===== config.mk =====
export PLATFORM = ihp-sg13g2
export DESIGN_NAME = version_slot_ctrl_flat
export DESIGN_NICKNAME = d
export VERILOG_FILES = /design/src/rtl/version_store_pkg.sv /design/src/rtl/version_slot_ctrl_if.sv /design/src/rtl/version_slot_bank.sv /design/src/rtl/version_slot_ctrl.sv /design/src/flat_wrapper.sv
export SDC_FILE = /design/constraint.sdc
export NUM_CORES = 1
export LEC_CHECK = 0
export ABC_AREA = 1
export BUFFER_PORTS_ARGS = -buffer_cell sg13g2_buf_2
export CELL_PAD_IN_SITES_DETAIL_PLACEMENT = 0
export CELL_PAD_IN_SITES_GLOBAL_PLACEMENT = 1
export CORE_ASPECT_RATIO = 1.2
export CORE_MARGIN = 22
export CORE_UTILIZATION = 35
export CTS_BUF_LIST = sg13g2_buf_4 sg13g2_buf_8
export CTS_CLUSTER_SIZE = 5
export DETAILED_ROUTE_END_ITERATION = 16
export PLACE_DENSITY_LB_ADDON = 0.1
export SYNTH_ARGS = -nofsm -noshare
export SYNTH_HDL_FRONTEND = slang
export SYNTH_SLANG_ARGS = --single-unit

===== constraint.sdc =====
create_clock -name clk -period 1.25 [get_ports clk]
set_input_delay 0.125 -clock clk [delete_from_list [all_inputs] [get_ports clk]]
set_output_delay 0.125 -clock clk [all_outputs]
set_load 0.02 [all_outputs]

===== src/rtl/version_store_pkg.sv =====
// Shared types and constants for the multi-version slot store.
// Contents:
//   state_e        controller FSM states
//   grant_e        which request type won the last transfer
//   slot_t         one stored entry {valid, version, data}
//   beats_candidate  scan comparison used to pick the newest eligible entry
// The slot record is sized by VER_W / DATA_W. The controller's BLOCK_SIZE and
// DATA_WIDTH parameters must stay equal to these.
package version_store_pkg;

    localparam int NUM_SLOTS    = 4;
    localparam int SLOT_IDX_W   = 2;
    localparam int VERSION_INIT = 1;
    localparam int VER_W        = 4;
    localparam int DATA_W       = 32;

    typedef enum logic [1:0] {
        ST_IDLE = 2'd0,
        ST_SCAN = 2'd1,
        ST_RESP = 2'd2
    } state_e;

    typedef enum logic {
        GRANT_WR = 1'b0,
        GRANT_RD = 1'b1
    } grant_e;

    typedef struct packed {
        logic              valid;
        logic [VER_W-1:0]  version;
        logic [DATA_W-1:0] data;
    } slot_t;

    // A slot displaces the current candidate when it is valid, strictly older
    // than the read version, and newer than whatever was picked so far.
    function automatic logic beats_candidate(input slot_t            s,
                                             input logic [VER_W-1:0] limit,
                                             input logic             have,
                                             input logic [VER_W-1:0] best);
        return s.valid && (s.version < limit) && (!have || (s.version > best));
    endfunction

endpackage


===== src/rtl/version_slot_ctrl_if.sv =====
// Request/response bundle between requesters and version_slot_ctrl.
// Signals:
//   wr_valid/wr_ready/wr_data     write request channel
//   wr_version                    version stamped on the last accepted write
//   rd_valid/rd_ready/rd_version  read request channel
//   rsp_valid/rsp_ready           response handshake
//   rsp_hit/rsp_data/rsp_version  response payload (zeros on a miss)
// Modports: master = requester side, slave = controller side.
interface version_slot_ctrl_if #(
    parameter int BLOCK_SIZE = 4,
    parameter int DATA_WIDTH = 32
) ();

    logic                  wr_valid;
    logic                  wr_ready;
    logic [DATA_WIDTH-1:0] wr_data;
    logic [BLOCK_SIZE-1:0] wr_version;

    logic                  rd_valid;
    logic                  rd_ready;
    logic [BLOCK_SIZE-1:0] rd_version;

    logic                  rsp_valid;
    logic                  rsp_ready;
    logic                  rsp_hit;
    logic [DATA_WIDTH-1:0] rsp_data;
    logic [BLOCK_SIZE-1:0] rsp_version;

    modport master (
        output wr_valid, wr_data, rd_valid, rd_version, rsp_ready,
        input  wr_ready, wr_version, rd_ready, rsp_valid, rsp_hit, rsp_data, rsp_version
    );

    modport slave (
        input  wr_valid, wr_data, rd_valid, rd_version, rsp_ready,
        output wr_ready, wr_version, rd_ready, rsp_valid, rsp_hit, rsp_data, rsp_version
    );

endinterface


===== src/rtl/version_slot_bank.sv =====
// Four-entry slot register file.
// Ports:
//   clk, rst_n   clock; async active-low reset clears every slot
//   clr          synchronous clear of all valid bits (wins over a write)
//   we, wr_idx, wr_slot   indexed write port
//   rd_idx, rd_slot       indexed combinational read port
module version_slot_bank
    import version_store_pkg::*;
(
    input  logic                  clk,
    input  logic                  rst_n,
    input  logic                  clr,
    input  logic                  we,
    input  logic [SLOT_IDX_W-1:0] wr_idx,
    input  slot_t                 wr_slot,
    input  logic [SLOT_IDX_W-1:0] rd_idx,
    output slot_t                 rd_slot
);

    slot_t slots_q [NUM_SLOTS];
    slot_t slots_d [NUM_SLOTS];

    always_comb begin
        for (int i = 0; i < NUM_SLOTS; i++) begin
            slots_d[i] = slots_q[i];
            if (clr) begin
                slots_d[i].valid = 1'b0;
            end
        end
        if (we && !clr) begin
            slots_d[wr_idx] = wr_slot;
        end
    end

    always_ff @(posedge clk or negedge rst_n) begin
        if (!rst_n) begin
            for (int i = 0; i < NUM_SLOTS; i++) begin
                slots_q[i] <= '0;
            end
        end else begin
            for (int i = 0; i < NUM_SLOTS; i++) begin
                slots_q[i] <= slots_d[i];
            end
        end
    end

    assign rd_slot = slots_q[rd_idx];

endmodule


===== src/rtl/version_slot_ctrl.sv =====
// Controller for a four-entry multi-version value store.
// Writes are stamped with an increasing version and overwrite the oldest slot.
// Reads scan all four slots (one per cycle) and return the newest entry whose
// version is strictly below the requested read version.
// Ports:
//   clk, rst_n   clock; async active-low reset
//   flush        synchronous clear of slots, version counter and pending read
//   bus          version_slot_ctrl_if slave modport (write, read, response)
//
// state | meaning
// ------+-------------------------------------------------------------
// IDLE  | arbitrate write/read; a write completes here in one cycle
// SCAN  | visit slot scan_idx, update best candidate; slot 3 -> RESP
// RESP  | hold response outputs until rsp_ready
module version_slot_ctrl
    import version_store_pkg::*;
#(
    parameter int BLOCK_SIZE = VER_W,
    parameter int DATA_WIDTH = DATA_W
) (
    input  logic                 clk,
    input  logic                 rst_n,
    input  logic                 flush,
    version_slot_ctrl_if.slave   bus
);

    localparam logic [BLOCK_SIZE-1:0] VER_MAX   = '1;
    localparam logic [BLOCK_SIZE-1:0] VER_FIRST = BLOCK_SIZE'(VERSION_INIT);

    state_e                 state_q,       state_d;
    grant_e                 last_grant_q,  last_grant_d;
    logic [SLOT_IDX_W-1:0]  wr_ptr_q,      wr_ptr_d;
    logic [BLOCK_SIZE-1:0]  next_ver_q,    next_ver_d;
    logic                   sat_q,         sat_d;
    logic [BLOCK_SIZE-1:0]  wr_version_q,  wr_version_d;
    logic [BLOCK_SIZE-1:0]  rd_ver_q,      rd_ver_d;
    logic [SLOT_IDX_W-1:0]  scan_idx_q,    scan_idx_d;
    logic                   cand_hit_q,    cand_hit_d;
    logic [BLOCK_SIZE-1:0]  cand_ver_q,    cand_ver_d;
    logic [DATA_WIDTH-1:0]  cand_data_q,   cand_data_d;
    logic                   rsp_valid_q,   rsp_valid_d;
    logic                   rsp_hit_q,     rsp_hit_d;
    logic [DATA_WIDTH-1:0]  rsp_data_q,    rsp_data_d;
    logic [BLOCK_SIZE-1:0]  rsp_version_q, rsp_version_d;

    logic  wr_elig;
    logic  rd_elig;
    logic  arb_open;
    logic  grant_wr;
    logic  grant_rd;
    logic  take;
    slot_t wr_slot;
    slot_t scan_slot;

    // Arbitration is combinational so a request can be accepted in the same
    // cycle it is raised; it never looks at rsp_ready.
    always_comb begin
        wr_elig  = bus.wr_valid && !sat_q;
        rd_elig  = bus.rd_valid;
        arb_open = (state_q == ST_IDLE) && !flush;
        grant_wr = arb_open && wr_elig && (!rd_elig || (last_grant_q == GRANT_RD));
        grant_rd = arb_open && rd_elig && (!wr_elig || (last_grant_q == GRANT_WR));
    end

    assign bus.wr_ready = grant_wr;
    assign bus.rd_ready = grant_rd;

    always_comb begin
        wr_slot         = '0;
        wr_slot.valid   = 1'b1;
        wr_slot.version = next_ver_q;
        wr_slot.data    = bus.wr_data;
    end

    version_slot_bank u_bank (
        .clk     (clk),
        .rst_n   (rst_n),
        .clr     (flush),
        .we      (grant_wr),
        .wr_idx  (wr_ptr_q),
        .wr_slot (wr_slot),
        .rd_idx  (scan_idx_q),
        .rd_slot (scan_slot)
    );

    assign take = beats_candidate(scan_slot, rd_ver_q, cand_hit_q, cand_ver_q);

    always_comb begin
        state_d       = state_q;
        last_grant_d  = last_grant_q;
        wr_ptr_d      = wr_ptr_q;
        next_ver_d    = next_ver_q;
        sat_d         = sat_q;
        wr_version_d  = wr_version_q;
        rd_ver_d      = rd_ver_q;
        scan_idx_d    = scan_idx_q;
        cand_hit_d    = cand_hit_q;
        cand_ver_d    = cand_ver_q;
        cand_data_d   = cand_data_q;
        rsp_valid_d   = rsp_valid_q;
        rsp_hit_d     = rsp_hit_q;
        rsp_data_d    = rsp_data_q;
        rsp_version_d = rsp_version_q;

        if (flush) begin
            state_d       = ST_IDLE;
            wr_ptr_d      = '0;
            next_ver_d    = VER_FIRST;
            sat_d         = 1'b0;
            wr_version_d  = '0;
            scan_idx_d    = '0;
            cand_hit_d    = 1'b0;
            cand_ver_d    = '0;
            cand_data_d   = '0;
            rsp_valid_d   = 1'b0;
            rsp_hit_d     = 1'b0;
            rsp_data_d    = '0;
            rsp_version_d = '0;
        end else begin
            case (state_q)
                ST_IDLE: begin
                    if (grant_wr) begin
                        last_grant_d = GRANT_WR;
                        wr_version_d = next_ver_q;
                        wr_ptr_d     = wr_ptr_q + 1'b1;
                        // The top version is issued once; afterwards the
                        // counter parks and writes stay blocked until flush.
                        if (next_ver_q == VER_MAX) begin
                            sat_d = 1'b1;
                        end else begin
                            next_ver_d = next_ver_q + 1'b1;
                        end
                    end else if (grant_rd) begin
                        last_grant_d = GRANT_RD;
                        rd_ver_d     = bus.rd_version;
                        scan_idx_d   = '0;
                        cand_hit_d   = 1'b0;
                        cand_ver_d   = '0;
                        cand_data_d  = '0;
                        state_d      = ST_SCAN;
                    end
                end
                ST_SCAN: begin
                    if (take) begin
                        cand_hit_d  = 1'b1;
                        cand_ver_d  = scan_slot.version;
                        cand_data_d = scan_slot.data;
                    end
                    scan_idx_d = scan_idx_q + 1'b1;
                    if (scan_idx_q == SLOT_IDX_W'(NUM_SLOTS - 1)) begin
                        // Fold the last slot directly into the response so
                        // it is valid right after the fourth scan cycle.
                        state_d       = ST_RESP;
                        rsp_valid_d   = 1'b1;
                        rsp_hit_d     = take ? 1'b1 : cand_hit_q;
                        rsp_version_d = take ? scan_slot.version : cand_ver_q;
                        rsp_data_d    = take ? scan_slot.data : cand_data_q;
                    end
                end
                ST_RESP: begin
                    if (bus.rsp_ready) begin
                        state_d       = ST_IDLE;
                        rsp_valid_d   = 1'b0;
                        rsp_hit_d     = 1'b0;
                        rsp_data_d    = '0;
                        rsp_version_d = '0;
                    end
                end
                default: begin
                    state_d = ST_IDLE;
                end
            endcase
        end
    end

    always_ff @(posedge clk or negedge rst_n) begin
        if (!rst_n) begin
            state_q       <= ST_IDLE;
            last_grant_q  <= GRANT_RD;
            wr_ptr_q      <= '0;
            next_ver_q    <= VER_FIRST;
            sat_q         <= 1'b0;
            wr_version_q  <= '0;
            rd_ver_q      <= '0;
            scan_idx_q    <= '0;
            cand_hit_q    <= 1'b0;
            cand_ver_q    <= '0;
            cand_data_q   <= '0;
            rsp_valid_q   <= 1'b0;
            rsp_hit_q     <= 1'b0;
            rsp_data_q    <= '0;
            rsp_version_q <= '0;
        end else begin
            state_q       <= state_d;
            last_grant_q  <= last_grant_d;
            wr_ptr_q      <= wr_ptr_d;
            next_ver_q    <= next_ver_d;
            sat_q         <= sat_d;
            wr_version_q  <= wr_version_d;
            rd_ver_q      <= rd_ver_d;
            scan_idx_q    <= scan_idx_d;
            cand_hit_q    <= cand_hit_d;
            cand_ver_q    <= cand_ver_d;
            cand_data_q   <= cand_data_d;
            rsp_valid_q   <= rsp_valid_d;
            rsp_hit_q     <= rsp_hit_d;
            rsp_data_q    <= rsp_data_d;
            rsp_version_q <= rsp_version_d;
        end
    end

    assign bus.wr_version  = wr_version_q;
    assign bus.rsp_valid   = rsp_valid_q;
    assign bus.rsp_hit     = rsp_hit_q;
    assign bus.rsp_data    = rsp_data_q;
    assign bus.rsp_version = rsp_version_q;

endmodule

===== src/flat_wrapper.sv =====
// flat-port wrapper written by rule: the top's interface ports become plain ports
module version_slot_ctrl_flat import version_store_pkg::*;
#(
    parameter int BLOCK_SIZE = VER_W,
    parameter int DATA_WIDTH = DATA_W
)
  (clk, rst_n, flush, bus_wr_valid, bus_wr_data, bus_rd_valid, bus_rd_version, bus_rsp_ready, bus_wr_ready, bus_wr_version, bus_rd_ready, bus_rsp_valid, bus_rsp_hit, bus_rsp_data, bus_rsp_version);
  version_slot_ctrl_if #(.BLOCK_SIZE(BLOCK_SIZE), .DATA_WIDTH(DATA_WIDTH)) bus_i ();
  input  logic clk;
  input  logic rst_n;
  input  logic flush;
  input wire logic [$bits(bus_i.wr_valid)-1:0] bus_wr_valid;
  input wire logic [$bits(bus_i.wr_data)-1:0] bus_wr_data;
  input wire logic [$bits(bus_i.rd_valid)-1:0] bus_rd_valid;
  input wire logic [$bits(bus_i.rd_version)-1:0] bus_rd_version;
  input wire logic [$bits(bus_i.rsp_ready)-1:0] bus_rsp_ready;
  output wire logic [$bits(bus_i.wr_ready)-1:0] bus_wr_ready;
  output wire logic [$bits(bus_i.wr_version)-1:0] bus_wr_version;
  output wire logic [$bits(bus_i.rd_ready)-1:0] bus_rd_ready;
  output wire logic [$bits(bus_i.rsp_valid)-1:0] bus_rsp_valid;
  output wire logic [$bits(bus_i.rsp_hit)-1:0] bus_rsp_hit;
  output wire logic [$bits(bus_i.rsp_data)-1:0] bus_rsp_data;
  output wire logic [$bits(bus_i.rsp_version)-1:0] bus_rsp_version;
  assign bus_i.wr_valid = bus_wr_valid;
  assign bus_i.wr_data = bus_wr_data;
  assign bus_i.rd_valid = bus_rd_valid;
  assign bus_i.rd_version = bus_rd_version;
  assign bus_i.rsp_ready = bus_rsp_ready;
  assign bus_wr_ready = bus_i.wr_ready;
  assign bus_wr_version = bus_i.wr_version;
  assign bus_rd_ready = bus_i.rd_ready;
  assign bus_rsp_valid = bus_i.rsp_valid;
  assign bus_rsp_hit = bus_i.rsp_hit;
  assign bus_rsp_data = bus_i.rsp_data;
  assign bus_rsp_version = bus_i.rsp_version;
  version_slot_ctrl #(.BLOCK_SIZE(BLOCK_SIZE), .DATA_WIDTH(DATA_WIDTH)) u_core (.clk(clk), .rst_n(rst_n), .flush(flush), .bus(bus_i));
endmodule

==> results of run 1 <==
timing repair:
item | in CTS | in global routing
pin swaps | 12 | 27
gates resized for setup | 25 | 93
hold endpoints to repair | 4 | 0
hold buffers | 4 | 0
setup buffers | 5 | 19
endpoints found under the setup margin | 83 | 200
power breakdown:
part           switching [mW]  internal [mW]
sequential              0.658           13.1
combinational            4.10           3.40
clock                    2.34           3.82
path summary, 6_finish.rpt:
kind / from / to / slack (ps) / cells after the start
setup / recovery: u_core.scan_idx_q[1] / u_core.bus.rsp_data[9] / -230 / 14
hold / removal: bus_wr_data[11] / u_core.u_bank.slots_q[11] / 60 / 3
setup reg to reg: u_core.scan_idx_q[1] / u_core.bus.rsp_data[9] / -230 / 14
hold reg to reg: u_core.bus.rsp_data[19] / u_core.bus.rsp_data[19] / 280 / 2
max in group asynchronous: rst_n / u_core.bus.wr_version[3] / 710 / 4
min in group asynchronous: rst_n / u_core.u_bank.slots_q[71] / 120 / 2
Yosys cell counts, drive strengths merged:
cell,n
a21o,2
a21oi,41
a221oi,32
a22oi,4
buf,83
dfrbpq,243
inv,134
mux2,3
nand2,365
nand2b,2
nand3,121
nor2,34
nor2b,7
nor3,9
o21ai,192
xnor2,1
worst max-delay path, cell delays in order (launching register included):
cell and delay (ps):
dfrbpq_2 250, buf_4 120, nand3_1 90, nand2_1 60
nor2_2 70, buf_1 80, a22oi_1 90, nand2_2 70
nand2_2 50, nand2_2 100, buf_8 120, buf_8 90
nand2_2 40, nand3_1 80, nand2_1 40
flip-flops by register name (all words and copies together), names as in the netlist, 2 cells and up:
signal,count
u_core.bus.rsp_data,32
u_core.bus.rsp_version,4
u_core.bus.wr_version,4
u_core.cand_data_q,32
u_core.cand_ver_q,4
u_core.next_ver_q,4
u_core.rd_ver_q,4
u_core.scan_idx_q,2
u_core.state_q,2
u_core.u_bank.slots_q,148
u_core.wr_ptr_q,2
kinds of logic after synthesis:
logic type                Yosys count  share of synthesized area [%]
and+or+nand+nor                   538                           21.0
xor gates and xnor gates            1                         0.0701
DFF                               243                           57.5
AOI/OAI and AO/OA                 271                           12.8
buffers and inverters             217                           8.36
muxes                               3                          0.263
area by class of cell:
type                            instances  share of cell area, %
Sequential cell                       243                   45.0
Multi-Input combinational cell        813                   27.1
Timing Repair Buffer                  377                   19.1
Clock buffer                           65                   5.80
Inverter                              134                   2.90
Clock inverter                          6                  0.130
per-stage QoR:
stage          instance area (um^2)  hold WS, ps  worst slack [ps]
6_report                      26500         58.9              -230
3_5_place_dp                  23600          280              -301
4_1_cts                       25400         31.2              -276
5_1_grt                       26500         44.8              -408
2_1_floorplan                 20700          222             -49.2
3_3_place_gp                  23600          277              -286
routing by layer:
metal	up-vias	routed length, um
Metal5	-	7
Metal4	2	465
Metal2	4247	23400
Metal1	5124	-
Metal3	58	21100
==> impl_metrics.ini, run 1 <==
[status]
status = finished with violations
violations = negative setup slack

[placed_design]
gp_congestion = 0.480
dp.final_hpwl_um = 34200
placed_cells = 1541
io_buffers = 85

[final_layout]
drive_gt1_share_pct = 23.5
post-route-util_pct = 45.1
seqCellArea_um2 = 11900
nFillCells = 3598
mostFrequentLayoutCells = nand2_1 (317), dfrbpq_1 (239), o21ai_1 (192)
fin_cells = 1638
area_growth_pct = 27.7
diodes = 0
nNetsFinal = 1669
multi_input_area_um2 = 7160
final_common_cell = nand2_1

[sta]
tns_ps = -14860
fmax_ghz = 0.676
skew_ps = 10.6
report.final.setup_viol = 74
worst_pin_slew_ps = 258
fin_crit_sh_pct = 118
hold_viol = 0
post-route-min-period_ps = 1480
drv_fanout = 0
final_max_slew_viol_count = 0
slew_headroom_pct = 89.7
rsz0062_at_grt = true
setup_ws_ps = -230

[detailed_routing]
drc_errors = 0
wl_per_cell_um = 27.4
drt_iter0_drc = 337
first_pass_iters = 4
dr_total_vias = 9431
routed_wl_um = 44900
drtAntennaViolNets = 0
drt-vias-per-instance = 5.76

[synthesis]
yosys.area.top_type = dfrbpq_1
synth_cells = 1273
yosysSeqAreaShare_pct = 57.5
synth_top_area_share_pct = 57.5
syn_area_um2 = 20700
synth-seq-cells = 243
synth.distinct_cells = 27
avgSynthCellArea_um2 = 16.3
syn_nets = 1315
ys_warn_count = 1
synthTopCellsByArea = dfrbpq_1 (57%), nand2_1 (11%), o21ai_1 (8.4%)

[clock_network]
cts_tree = done
clk_path_buf_depth = 3
cts_sinks = 243
htreeDepth = 3
clk_pin_slew_ps = 30
cts-root-buf = buf_8
insertion_delay_ps = 300
numCtsBuffers = 58

[floorplan]
boundaryPins = 86
tap_cells = 0
coreArea_um2 = 58700
dieArea_um2 = 82600
start_util_pct = 35.3
die_w_um = 266
num_rows = 70
dieHeight_um = 311

[pwr]
p_per_area_nw_per_um2 = 1040
p_leak_nw = 2180
power_mw = 27.5
irDropWorstVdd_mv = 20.7

[worst_setup_path]
endpoint_kind = register
path_class = reg2reg
cp.required_ps = 1430
path_max_fanout = 8
critPathArrivalTime_ps = 1660
start_kind = register

[run]
max-cap-violations = 0

[grt]
grt_util_metal3_pct = 12.5
antenna_found_initial = 0
grt_pass1_wl_um = 68800
grt_pass1_vias = 10147
gr-usage-metal2_pct = 16.4
top_usage_layer = Metal2
metal4_usage_pct = 0
grt_usage_pct = 7.14
grt_max_degree = 9
grt.overflow.total = 0

[hold_path]
hold_class = in2reg
Power figures use the tool's default switching activity.
==> inputs of run 2 (changes only) <==
--- a/config.mk
+++ b/config.mk
@@ -5,7 +5,7 @@
 export SDC_FILE = /design/constraint.sdc
 export NUM_CORES = 1
 export LEC_CHECK = 0
-export ABC_AREA = 1
+export ABC_AREA = 0
 export BUFFER_PORTS_ARGS = -buffer_cell sg13g2_buf_2
 export CELL_PAD_IN_SITES_DETAIL_PLACEMENT = 0
 export CELL_PAD_IN_SITES_GLOBAL_PLACEMENT = 1
==> run 2 against run 1 <==
Against the previous run: the run still ends with negative setup slack unresolved; die area is 0.91% lower; critical path depth is 2 lower; first-iteration DRC count is 30% lower; design area is 1.1% lower; maximum frequency is 23% lower; clock power is 0.8% lower; combinational power is 52% lower; sequential cell count stayed put; global-route usage is 0.40 points lower; critical path type unchanged; clock skew hardly changed.
==> impl_metrics.ini, run 2 <==
[detailed_routing]
wl_per_cell_um = 35.6
wl_metal2_um = 22700
route.metal3.wl_um = 18700
drtAntennaViolNets = 0
drc_errors = 0
first_pass_iters = 4
routed_wl_um = 41600
drt-vias-per-instance = 6.26
dr_total_vias = 7314
wl_metal4_um = 188
drt_iter0_drc = 236

[synthesis]
synth_top_area_share_pct = 58.1
ys_warn_count = 1
synth_most_common_cell = dfrbpq_1
avgSynthCellArea_um2 = 25.3
synthTopCellsByArea = dfrbpq_1 (58%), mux2_1 (15%), mux4_1 (6.7%)
yosysSeqAreaShare_pct = 58.1
synth-seq-cells = 243
syn_area_um2 = 20500
yosys.area.top_type = dfrbpq_1
syn_nets = 851
ys.flop_type = dfrbpq_1
synth_cells = 809
synth_commonest_cells = dfrbpq_1 (243), mux2_1 (173), a21o_1 (74)
synth.distinct_cells = 28

[grt]
grt_pass1_wl_um = 62700
grt_max_degree = 9
antenna_found_initial = 0
grt_pass1_vias = 8365
grt_usage_pct = 6.74
grt.overflow.total = 0

[final_layout]
area_growth_pct = 27.6
nNetsFinal = 1200
drive_gt1_share_pct = 26.3
mostFrequentLayoutCells = dfrbpq_1 (241), mux2_1 (173), buf_1 (139)
final_area_um2 = 26100
regMostFlops = u_core.u_bank.slots_q
final_common_cell = dfrbpq_1
largest_reg_flops = 148
diodes = 0
post-route-util_pct = 45.4

[clock_network]
cts-root-buf = buf_8
cts_tree = done
insertion_delay_ps = 300
numCtsBuffers = 58
clk_path_buf_depth = 3
htreeDepth = 3
cts_sinks = 243
clk_pin_slew_ps = 30

[sta]
rsz0062_at_grt = true
final_max_slew_viol_count = 0
fin_crit_sh_pct = 153
holdWs_ps = 22.7
slew_headroom_pct = 86.1
report.final.setup_viol = 217
drv_fanout = 0
skew_ps = 10.7
fmax_ghz = 0.522
hold_viol = 0
worst_pin_slew_ps = 348
setup_ws_ps = -666
post-route-min-period_ps = 1920

[floorplan]
dieHeight_um = 309
num_rows = 69
die_w_um = 265
boundaryPins = 86
coreArea_um2 = 57600
tap_cells = 0
start_util_pct = 35.6
dieArea_um2 = 81900

[worst_setup_path]
path_class = reg2reg
cp.required_ps = 1430
path_max_fanout = 7
r2r_slack_ps = -670
start_kind = register
critPathArrivalTime_ps = 2100
endpoint_kind = register

[placed_design]
io_buffers = 85
post-place-ws_ps = -714
gp_congestion = 0.499
placed_area_um2 = 22700
dp.final_hpwl_um = 30500

[hold_path]
hold_class = in2reg

[pwr]
p_per_area_nw_per_um2 = 856
power_mw = 22.4
p_leak_nw = 2190
irDropWorstVdd_mv = 11.8

[status]
status = finished with violations
violations = negative setup slack

[run]
max-cap-violations = 0
## run 2: cell types whose count changed after synthesis, sizes merged, moves of 72 or more
cell,previous run,this run
nand3,121,5
mux2,3,179
a21o,2,74
inv,134,23
nand2,365,26
o21ai,192,28
## run 2: final timing paths
check | from | to | depth (start not counted)
min reg2reg | u_core.bus.wr_version[2] | u_core.bus.wr_version[2] | 2
min | bus_rd_version[2] | u_core.rd_ver_q[2] | 3
max reg2reg | u_core.scan_idx_q[1] | u_core.bus.rsp_data[19] | 12
min in group asynchronous | rst_n | u_core.cand_ver_q[3] | 2
max | u_core.scan_idx_q[1] | u_core.bus.rsp_data[19] | 12
max in group asynchronous | rst_n | u_core.u_bank.slots_q[20] | 4
## run 2: critical path, cell delays in order, from the launching register on
cell	delay [ps]
dfrbpq_2	210
mux2_2	200
nor3_2	90
o21ai_1	80
a221oi_1	230
o21ai_1	140
a221oi_1	190
buf_1	140
buf_8	90
buf_16	80
buf_16	70
mux2_2	170
a21o_1	110
## run 2: final cells by class
| class | instances | area (um^2) |
|---|---|---|
| Clock buffer | 65 | 1530 |
| Timing Repair Buffer | 356 | 5070 |
| Sequential cell | 243 | 11900 |
| Multi-Input combinational cell | 476 | 7460 |
| Fill cell | 3244 | 31400 |
| Clock inverter | 6 | 34.5 |
| Inverter | 23 | 138 |
## run 2: cells by family (layout without fill, tap and decap cells)
logic type      Yosys count  after routing  synth area share, %
compound gates          121            121                 6.75
buf+inv                  90            450                 6.01
flops                   243            243                 58.1
mux                     215            215                 22.6
xor+xnor                  1              1               0.0708
simple gates            139            139                 6.49
## run 2: stage by stage
stage | setup TNS [ps] | std cells
detailed placement | -58380 | 1053
global route | -79770 | 1169
global placement | -55090 | 1053
floorplan | -31870 | 809
CTS | -50730 | 1153
finish | -57830 | 1169
## run 2: power by group
group / total, mW / switching (mW) / internal (mW)
sequential: 12.6 / 0.424 / 12.2
clock: 6.11 / 2.29 / 3.82
combinational: 3.63 / 1.33 / 2.30
total: 22.4 / 4.04 / 18.3
## run 2: timing repair
item	4_1_cts	5_1_grt
gates cloned	0	0
endpoints found under the hold margin	3	1
setup endpoints to repair	213	235
gates resized for setup	85	56
hold buffers	3	1
setup buffers	27	18
pin swaps	40	23
## run 2: metal layers
metal / part of all wire (%) / global-route usage [%] / vias up
Metal5: 0 / 0 / -
Metal4: 0.45 / 0 / 0
Metal3: 45 / 11.1 / 38
Metal2: 55 / 16.4 / 3424
Metal1: - / - / 3852
==> inputs of run 3 (changes only) <==
--- a/config.mk
+++ b/config.mk
@@ -5,8 +5,8 @@
 export SDC_FILE = /design/constraint.sdc
 export NUM_CORES = 1
 export LEC_CHECK = 0
-export ABC_AREA = 0
-export BUFFER_PORTS_ARGS = -buffer_cell sg13g2_buf_2
+export ABC_AREA = 1
+export BUFFER_PORTS_ARGS = -buffer_cell sg13g2_buf_4
 export CELL_PAD_IN_SITES_DETAIL_PLACEMENT = 0
 export CELL_PAD_IN_SITES_GLOBAL_PLACEMENT = 1
 export CORE_ASPECT_RATIO = 1.2
==> run 3 against run 2 <==
Against the previous run: the flow still finishes with violations (negative setup slack); final cell count rose by 40%; die area rose by 0.91%; sequential cell count did not move; non-clock buffer count rose by 22; first-iteration DRC count rose by 52%; hold slack improved by 39 ps; routed wire length rose by 11%; power rose by 23%; via count rose by 32%; register-to-register slack improved by 370 ps; critical path depth rose by 3; sequential power rose by 9.5%.
==> impl_metrics.ini, run 3 (synthesis results as in run 1) <==
[status]
status = finished with violations
violations = negative setup slack

[detailed_routing]
dr_total_vias = 9653
first_pass_iters = 4
routed_wl_um = 46000
drc_errors = 0
drtAntennaViolNets = 0
drt_iter0_drc = 358
wl_per_cell_um = 28.1
drt-vias-per-instance = 5.89

[clock_network]
numCtsBuffers = 58
cts_sinks = 243
insertion_delay_ps = 300
clk_path_buf_depth = 3
cts_tree = done
htreeDepth = 3
cts-root-buf = buf_8
clk_pin_slew_ps = 30

[worst_setup_path]
critPathArrivalTime_ps = 1730
critPathTopFamily = simple AND/OR/NAND/NOR gates
path_buf_inv = 5
slowest_stage = dfrbpq_2
endpoint_kind = register
worst_path_most_repeated_cell = buf_8
slowest_delay_ps = 190
cp_cell_sequence = buf_8 > inv_8 > nor2_1 > nor3_2 > nor2_2 > nand2_2 > nand2_2 > nand2b_1 > a21oi_2 > buf_8 > buf_1 > buf_8 > nand3_1 > nand3_1 > nand2_1
path_max_fanout = 8
start_kind = register
path_class = reg2reg
cp.required_ps = 1430

[placed_design]
placed_cells = 1533
io_buffers = 85
dp.final_hpwl_um = 34600
placed_area_um2 = 23800
post-place-ws_ps = -322
gp_congestion = 0.479

[pwr]
irDropWorstVdd_mv = 17.7
p_int_mw = 20.4
p_leak_nw = 2180
p_per_area_nw_per_um2 = 1030
clkPwrFrac_pct = 22.4
netSwitchingFraction_pct = 25.8
power_frac_seq_pct = 50.2
p_switching_mw = 7.09
power_frac_comb_pct = 27.4

[sta]
rsz0062_at_grt = true
tns_ps = -16250
slew_headroom_pct = 90.5
hold_viol = 0
report.final.setup_viol = 73
skew_ps = 9.59
drv_fanout = 0
setup_ws_ps = -299
fmax_ghz = 0.645
fin_crit_sh_pct = 124
post-route-min-period_ps = 1550
final_max_slew_viol_count = 0
worst_pin_slew_ps = 239

[floorplan]
die_w_um = 266
num_rows = 70
start_util_pct = 35.3
coreArea_um2 = 58700
tap_cells = 0
dieHeight_um = 311
boundaryPins = 86
dieArea_um2 = 82600

[final_layout]
drive_gt1_share_pct = 23.8
regMostFlops = u_core.u_bank.slots_q
final_common_cell = nand2_1
fin_cells = 1639
diodes = 0
area_growth_pct = 29.4
final_area_um2 = 26800
largest_reg_flops = 148
nFillCells = 3518
nNetsFinal = 1670
mostFrequentLayoutCells = nand2_1 (313), dfrbpq_1 (240), o21ai_1 (192)

[hold_path]
hold_class = in2reg

[grt]
grt_usage_pct = 7.31
metal4_usage_pct = 0
grt_pass1_wl_um = 70000
antenna_found_initial = 0
gr-usage-metal2_pct = 16.8
grt_max_degree = 9
grt_pass1_vias = 10273
grt.overflow.total = 0
grt_util_metal3_pct = 12.8
top_usage_layer = Metal2

[run]
max-cap-violations = 0
==> run 3: tightest hold or removal path, cell delays in order <==
cell	delay, ps
buf_4	50
inv_1	70
o21ai_1	70
==> run 3: power by group through the flow <==
stage / logic, mW / clock network, mW / registers (mW)
floorplan: 4.26 / 0 / 13.8
global placement: 6.73 / 0 / 13.9
detailed placement: 6.77 / 0 / 13.9
CTS: 7.11 / 6.24 / 13.8
global route: 8.40 / 6.60 / 14.0
finish: 7.53 / 6.17 / 13.8
==> run 3: per-stage QoR <==
step / power [mW] / hold slack [ps] / utilization [%]
after floorplan: 18.1 / 222 / -
after global placement: 20.6 / 277 / 40.6
after detailed placement: 20.7 / 280 / 40.6
after CTS: 27.2 / 39.9 / 43.8
after global routing: 29.0 / 40.3 / 45.7
final: 27.5 / 62.2 / 45.7
==> run 3: layout make-up <==
class,instances,area (um^2),area share [%]
sequential,243,11900,44.4
multi-input combinational,813,7180,26.8
clock inverter,6,34.5,0.129
timing repair buffer,378,5390,20.1
inverter,134,762,2.84
clock buffer,65,1530,5.72
==> run 3: worst paths after layout <==
kind                                                start                         to  slack (ps)  cells after the start
worst max-delay path                 u_core.scan_idx_q[0]     u_core.cand_data_q[24]        -300                     15
worst min register to register  u_core.u_bank.slots_q[77]  u_core.u_bank.slots_q[77]         280                      2
worst min-delay path                       bus_wr_data[5]  u_core.u_bank.slots_q[79]          60                      3
worst max register to register       u_core.scan_idx_q[0]     u_core.cand_data_q[24]        -300                     15
min in group asynchronous                           rst_n  u_core.u_bank.slots_q[69]          70                      1
max in group asynchronous                           rst_n  u_core.u_bank.slots_q[21]         720                      4
==> run 3: metal layers <==
metal | routed length (um) | vias to the layer above
Metal4 | 558 | 2
Metal3 | 21700 | 85
Metal5 | 7 | -
Metal2 | 23700 | 4458
Metal1 | - | 5108
==> run 3: repair_timing <==
| action | in CTS | in global routing |
|---|---|---|
| hold buffers | 4 | 0 |
| pin swaps | 26 | 44 |
| endpoints found under the setup margin | 84 | 197 |
| endpoints found under the hold margin | 4 | 0 |
| resized for setup | 25 | 104 |
| setup buffers | 12 | 19 |
